[src/rtl/isa_pkg.sv]
`default_nettype none
// ============================================================================
// Module      : isa_pkg
// Description : Shared types for the multicycle CPU sequencer.
//               It holds the ALU flag layout, the sequencer state encoding and
//               the bit indices of each flag within the 5-bit flag bus.
// Revision    : 1.0 - initial release
// ============================================================================
package isa_pkg;

  // The flag bus is ordered {carry,lt,gt,equal,zero}, with zero at bit 0.
  localparam int FLAG_ZERO  = 0;
  localparam int FLAG_EQUAL = 1;
  localparam int FLAG_GT    = 2;
  localparam int FLAG_LT    = 3;
  localparam int FLAG_CARRY = 4;

  typedef struct packed {
    logic carry;
    logic lt;
    logic gt;
    logic equal;
    logic zero;
  } flag_t;

  typedef enum logic [1:0] {
    RUN    = 2'd0,
    HALTED = 2'd1,
    PAUSED = 2'd2
  } seq_state_e;

endpackage : isa_pkg
`default_nettype wire

[src/rtl/multicycle_sequencer_stage_counter.sv]
`default_nettype none
// ============================================================================
// Module      : stage_counter
// Description : A counter of width W that counts 0..N-1 and then wraps to 0.
//               It advances only while en is high. The wrap output is
//               combinational: it is high on the enabled cycle that wraps the
//               count from N-1 back to 0.
// Ports       : clk, reset (sync, active-high), en -> count[W-1:0], wrap
// Revision    : 1.0 - initial release
// ============================================================================
module stage_counter #(
  parameter int N = 4,
  parameter int W = 2
) (
  input  logic         clk,
  input  logic         reset,
  input  logic         en,
  output logic [W-1:0] count,
  output logic         wrap
);

  logic [W-1:0] count_q;
  logic [W-1:0] count_d;
  logic         at_top;

  assign at_top = (count_q == W'(N - 1));
  assign wrap   = en && at_top;
  assign count  = count_q;

  always_comb begin
    count_d = count_q;
    if (en) begin
      count_d = at_top ? '0 : count_q + W'(1);
    end
  end

  always_ff @(posedge clk) begin
    if (reset) begin
      count_q <= '0;
    end else begin
      count_q <= count_d;
    end
  end

endmodule : stage_counter
`default_nettype wire

[src/rtl/multicycle_sequencer.sv]
`default_nettype none
// ============================================================================
// Module      : multicycle_sequencer
// Description : Timing and state core for the multicycle CPU.
//               It generates the per-instruction stage count, captures the
//               ALU flags in FLAG_STAGE, and updates the mode bit at the end
//               of each instruction. It counts retired instructions and
//               detects the halt PC.
//               Optional macro STEP_DEBUG_EN adds a PAUSED state and a
//               step_req input that together give single-step execution.
// Ports       : clk, reset (sync, active-high), stall, prog_ctr[D-1:0],
//               alu_flags[4:0], mode_we, mode_next, [step_req]
//               -> stage[SW-1:0], last_stage, flags_q[4:0], mode_q, done,
//                  retired[CW-1:0]
// Revision    : 1.0 - initial release
// ============================================================================
module multicycle_sequencer
  import isa_pkg::*;
#(
  parameter int          STAGES     = 4,
  parameter int          SW         = $clog2(STAGES),
  parameter int          D          = 12,
  parameter logic [D-1:0] HALT_ADDR = {D{1'b1}},
  parameter int          FLAG_STAGE = 2,
  parameter int          CW         = 16
) (
  input  logic          clk,
  input  logic          reset,
  input  logic          stall,
  input  logic [D-1:0]  prog_ctr,
  input  logic [4:0]    alu_flags,
  input  logic          mode_we,
  input  logic          mode_next,
`ifdef STEP_DEBUG_EN
  input  logic          step_req,
`endif
  output logic [SW-1:0] stage,
  output logic          last_stage,
  output logic [4:0]    flags_q,
  output logic          mode_q,
  output logic          done,
  output logic [CW-1:0] retired
);

  seq_state_e    state_q, state_d;
  flag_t         flags_d;
  logic          mode_d;
  logic          done_q, done_d;
  logic [CW-1:0] retired_q, retired_d;

  logic          halt_hit;
  logic          adv;
  logic          instr_end;   // the last stage is advancing, so the instruction completes

  // Halt is sampled at stage 0, so a stall cannot hide it. The stage counter
  // is blocked on that cycle, which keeps the stage at 0 and stops any capture.
  assign halt_hit = (state_q != HALTED) && (stage == '0) && (prog_ctr == HALT_ADDR);
  assign adv      = (state_q == RUN) && !stall && !halt_hit;

  stage_counter #(
    .N (STAGES),
    .W (SW)
  ) u_stage_counter (
    .clk   (clk),
    .reset (reset),
    .en    (adv),
    .count (stage),
    .wrap  (instr_end)
  );

  assign last_stage = (stage == SW'(STAGES - 1)) && (state_q == RUN);
  assign done       = done_q;
  assign retired    = retired_q;

  always_comb begin
    state_d   = state_q;
    done_d    = done_q;
    mode_d    = mode_q;
    retired_d = retired_q;
    flags_d   = flag_t'(flags_q);

    if (adv && (stage == SW'(FLAG_STAGE))) begin
      flags_d.carry = alu_flags[FLAG_CARRY];
      flags_d.lt    = alu_flags[FLAG_LT];
      flags_d.gt    = alu_flags[FLAG_GT];
      flags_d.equal = alu_flags[FLAG_EQUAL];
      flags_d.zero  = alu_flags[FLAG_ZERO];
    end

    if (instr_end) begin
      retired_d = retired_q + CW'(1);
      if (mode_we) begin
        mode_d = mode_next;
      end
    end

    case (state_q)
      RUN: begin
        if (halt_hit) begin
          state_d = HALTED;
          done_d  = 1'b1;
        end
`ifdef STEP_DEBUG_EN
        else if (instr_end) begin
          state_d = PAUSED;
        end
`endif
      end
`ifdef STEP_DEBUG_EN
      PAUSED: begin
        if (halt_hit) begin
          state_d = HALTED;
          done_d  = 1'b1;
        end else if (step_req) begin
          state_d = RUN;
        end
      end
`endif
      default: begin
        state_d = HALTED;
      end
    endcase
  end

  always_ff @(posedge clk) begin
    if (reset) begin
      state_q   <= RUN;
      flags_q   <= '0;
      mode_q    <= 1'b0;
      done_q    <= 1'b0;
      retired_q <= '0;
    end else begin
      state_q   <= state_d;
      flags_q   <= flags_d;
      mode_q    <= mode_d;
      done_q    <= done_d;
      retired_q <= retired_d;
    end
  end

endmodule : multicycle_sequencer
`default_nettype wire

[config.mk]
export PLATFORM = ihp-sg13g2
export DESIGN_NAME = multicycle_sequencer
export DESIGN_NICKNAME = d
export VERILOG_FILES = /design/src/rtl/isa_pkg.sv /design/src/rtl/multicycle_sequencer_stage_counter.sv /design/src/rtl/multicycle_sequencer.sv
export SDC_FILE = /design/constraint.sdc
export NUM_CORES = 1
export LEC_CHECK = 0
export BUFFER_PORTS_ARGS = -buffer_cell sg13g2_buf_2
export CAP_MARGIN = 0
export CORE_MARGIN = 25
export CORE_UTILIZATION = 47
export DETAILED_ROUTE_END_ITERATION = 10
export PLACE_DENSITY = 0.74
export SYNTH_ARGS = -nofsm -noshare
export SYNTH_HDL_FRONTEND = slang
export SYNTH_SLANG_ARGS = --single-unit
[constraint.sdc]
create_clock -name clk -period 1.9 [get_ports clk]
set_clock_uncertainty 0.15 [all_clocks]
set_input_delay 0.19 -clock clk [delete_from_list [all_inputs] [get_ports clk]]
set_output_delay 0.19 -clock clk [all_outputs]
set_load 0.01 [all_outputs]
==> key figures <==
Status
  • Status: finished, final reports clean

Layout
  • Area Overhead vs Synth: 27.5%
  • Layout Utilization: 0.641
  • # diodes: 0
  • Fill cell count: 263
  • Design area: 3100 µm²
  • Final Instance Count excl. Fillers: 216
  • Ratio of cells with drive above 1 in the final layout: 0.259
  • Area occupied by multi-input gates: 1050 µm²
  • # nets final: approximately 240
  • FF+latch area: 1270 µm²

Placed design
  • Placed cells: 209
  • Post-placement cell area: 3020 µm²
  • GP Congestion: 0.505
  • IO Port Bufs: between 40 and 50
  • DPL Wire Length: 4120 µm

Floorplan
  • Num tapcells: 0
  • Die H: 122 µm
  • # IOs: 48
  • Die area: between 10,000 and 15,000 µm²
  • Cell Rows: 18
  • Starting Density: 0.503
  • Core area: between 4000 and 5000 µm²
  • Die width: between 100 and 150 µm

Power and ir drop
  • Comb pwr share: 0.056
  • Net Switching: about 0.15 mW
  • Tot Pwr: 1.02 mW
  • Flop pwr share: 0.734
  • Worst vdd rail ir drop: 1.56 mV
  • Clock power share: 0.210
  • Leakage power: 121 nW
  • Pwr Density: ~330 nW/µm²
  • Sw frac: 0.144
  • Internal: 0.875 mW

Worst setup path
  • CP Launch Type: flip-flop
  • CP required: 1.81 ns
  • Nature of the critical path endpoint: flip-flop
  • CP Max Fanout: 8
  • Worst EP arrival: ~1.4 ns
  • Crit Path Class: reg2reg

Timing
  • Unrepaired setup endpoints after global routing: no
  • Min Tclk post-route: around 1.4 ns
  • Worst-Margin Slew: 0.287 ns
  • Crit share post-route: 0.758
  • Worst slew margin: 0.885
  • Max-fanout violation count: 0
  • FMAX: slightly below 700 MHz
  • Final setup violation count: 0
  • Final Hold Vio Count: 0
  • Post-route setup TNS: 0 ns
  • Max-slew violations: 0

Synthesis
  • Synthesized area: roughly 2400 µm²
  • Cells after Synth: around 140
  • Top_reg_cell synth: dfrbpq_1
  • Syn Area/Cell: 17.7 µm²
  • Most instantiated library cell after synthesis: dfrbpq_1
  • Synth unique cells: 27
  • #FFs+latches synth: 26
  • Synth area leaders: dfrbpq_1, mux2_1, nor2_1
  • Post-synth top cells: dfrbpq_1, nor2_1, a21oi_1, mux2_1, nor2b_1
  • Synth area leader: dfrbpq_1
  • Register area share after synthesis: 0.524
  • Yosys warning total: 1
  • Yosys top cell area share: 0.524

CTS
  • Clk sinks: 26
  • Root Buffer: buf_4
  • H-tree Lvls: 2
  • Worst-Skew Late Latency: 0.19 ns
  • Post-CTS Resized: 0
  • CTS Buf Count: 5
  • CTS tree: built
  • Clk slew on worst S/H paths: ~0.05 ns
  • Max clock buf depth: 2
  • Post-CTS Setup Inserts: 0
  • Cts hold-fix bufs: 0

Detailed routing
  • DRC violations left: 0
  • DR vias: 1,092
  • Routed WL: approximately 5000 µm
  • Post-route antenna net violation count: 0
  • Drt pass-1 iters: 4
  • Initial DRC count: 56
  • Vias per cell: 5.06
  • Wire per inst: between 20 and 25 µm

Run
  • Max-cap viol count: 0

Worst hold path
  • Hold WC Path Type: in2reg

Global routing
  • Vias in the first global route: 1,151
  • Overall Global Routing Usage: 0.0467
  • Antenna violations before repair: 0
  • Grt ovf: 0
  • Largest net degree at the start of global routing: 9
  • Global-route wire length before repair: approximately 7600 µm
## final timing paths
| path | from | to | slack [ns] | cells past startpoint |
|---|---|---|---|---|
| max | u_stage_counter.count[0] | retired[11] | 0.46 | 5 |
| min | reset | retired[13] | 0.09 | 3 |
| max reg2reg | u_stage_counter.count[0] | retired[11] | 0.46 | 5 |
| min reg2reg | done | done | 0.15 | 2 |
## sequential cells by signal (all words and copies together), names as in the netlist
name	count
flags_q	5
mode_q	1
u_stage_counter.count	2
retired	16
state_q	1
done	1
## power groups by stage
stage	sequential [mW]	clock, mW	combinational, mW
6_report	0.750	0.215	0.0573
5_1_grt	0.750	0.244	0.0634
4_1_cts	0.750	0.223	0.0570
3_5_place_dp	0.761	0	0.0567
3_3_place_gp	0.760	0	0.0559
2_1_floorplan	0.761	0	0.0297
## layer usage
metal / GRT usage / vias up / wire length, µm
Metal1: - / 622 / -
Metal4: 0 / 0 / 32
Metal3: 0.0630 / 10 / 1850
Metal2: 0.132 / 460 / 3080
Metal5: 0 / - / 0
## placed cells by master, fill, tap and decap left out
cell type,n
o21ai_1,7
buf_2,47
buf_4,5
nand3_1,6
nor2_1,15
nor4_2,1
nor2b_1,9
and4_1,1
xnor2_1,5
and2_2,1
nand4_1,4
dfrbpq_1,26
and2_1,1
nor3_1,3
nand2b_1,3
or3_1,8
mux2_1,10
inv_1,8
buf_1,6
xor2_1,2
or2_1,1
nor2b_2,2
and3_1,1
nand2_1,6
a21oi_1,10
tiehi,26
nor4_1,2
## kinds of logic after synthesis
kind of cell,synth area share
compound gates,0.0634
mux,0.0746
buf+inv,0.0410
simple gates,0.252
xor+xnor,0.0418
other cells,0.00299
flops,0.524
## critical path: stages, from the launching register on
cell and delay (ns):
dfrbpq_1 0.26, nor2b_2 0.17, nand4_1 0.29, buf_1 0.21, or3_1 0.17, a21oi_1 0.07
## metrics by stage
stage	hold WS, ns	setup WS, ns
6_report	0.0900	0.460
5_1_grt	0.0912	0.332
4_1_cts	0.0881	0.440
3_5_place_dp	0.146	0.475
3_3_place_gp	0.133	0.523
2_1_floorplan	0.145	0.685
## layout make-up
type | instances | share of cell area
tie cells | 26 | 0.0609
multi-input cells | 98 | 0.339
flip-flops and latches | 26 | 0.411
inverters | 6 | 0.0105
clock inverters | 2 | 0.00351
clock buffers | 5 | 0.0234
repair buffers | 53 | 0.152
No activity file was read; power rests on OpenSTA's default activity.
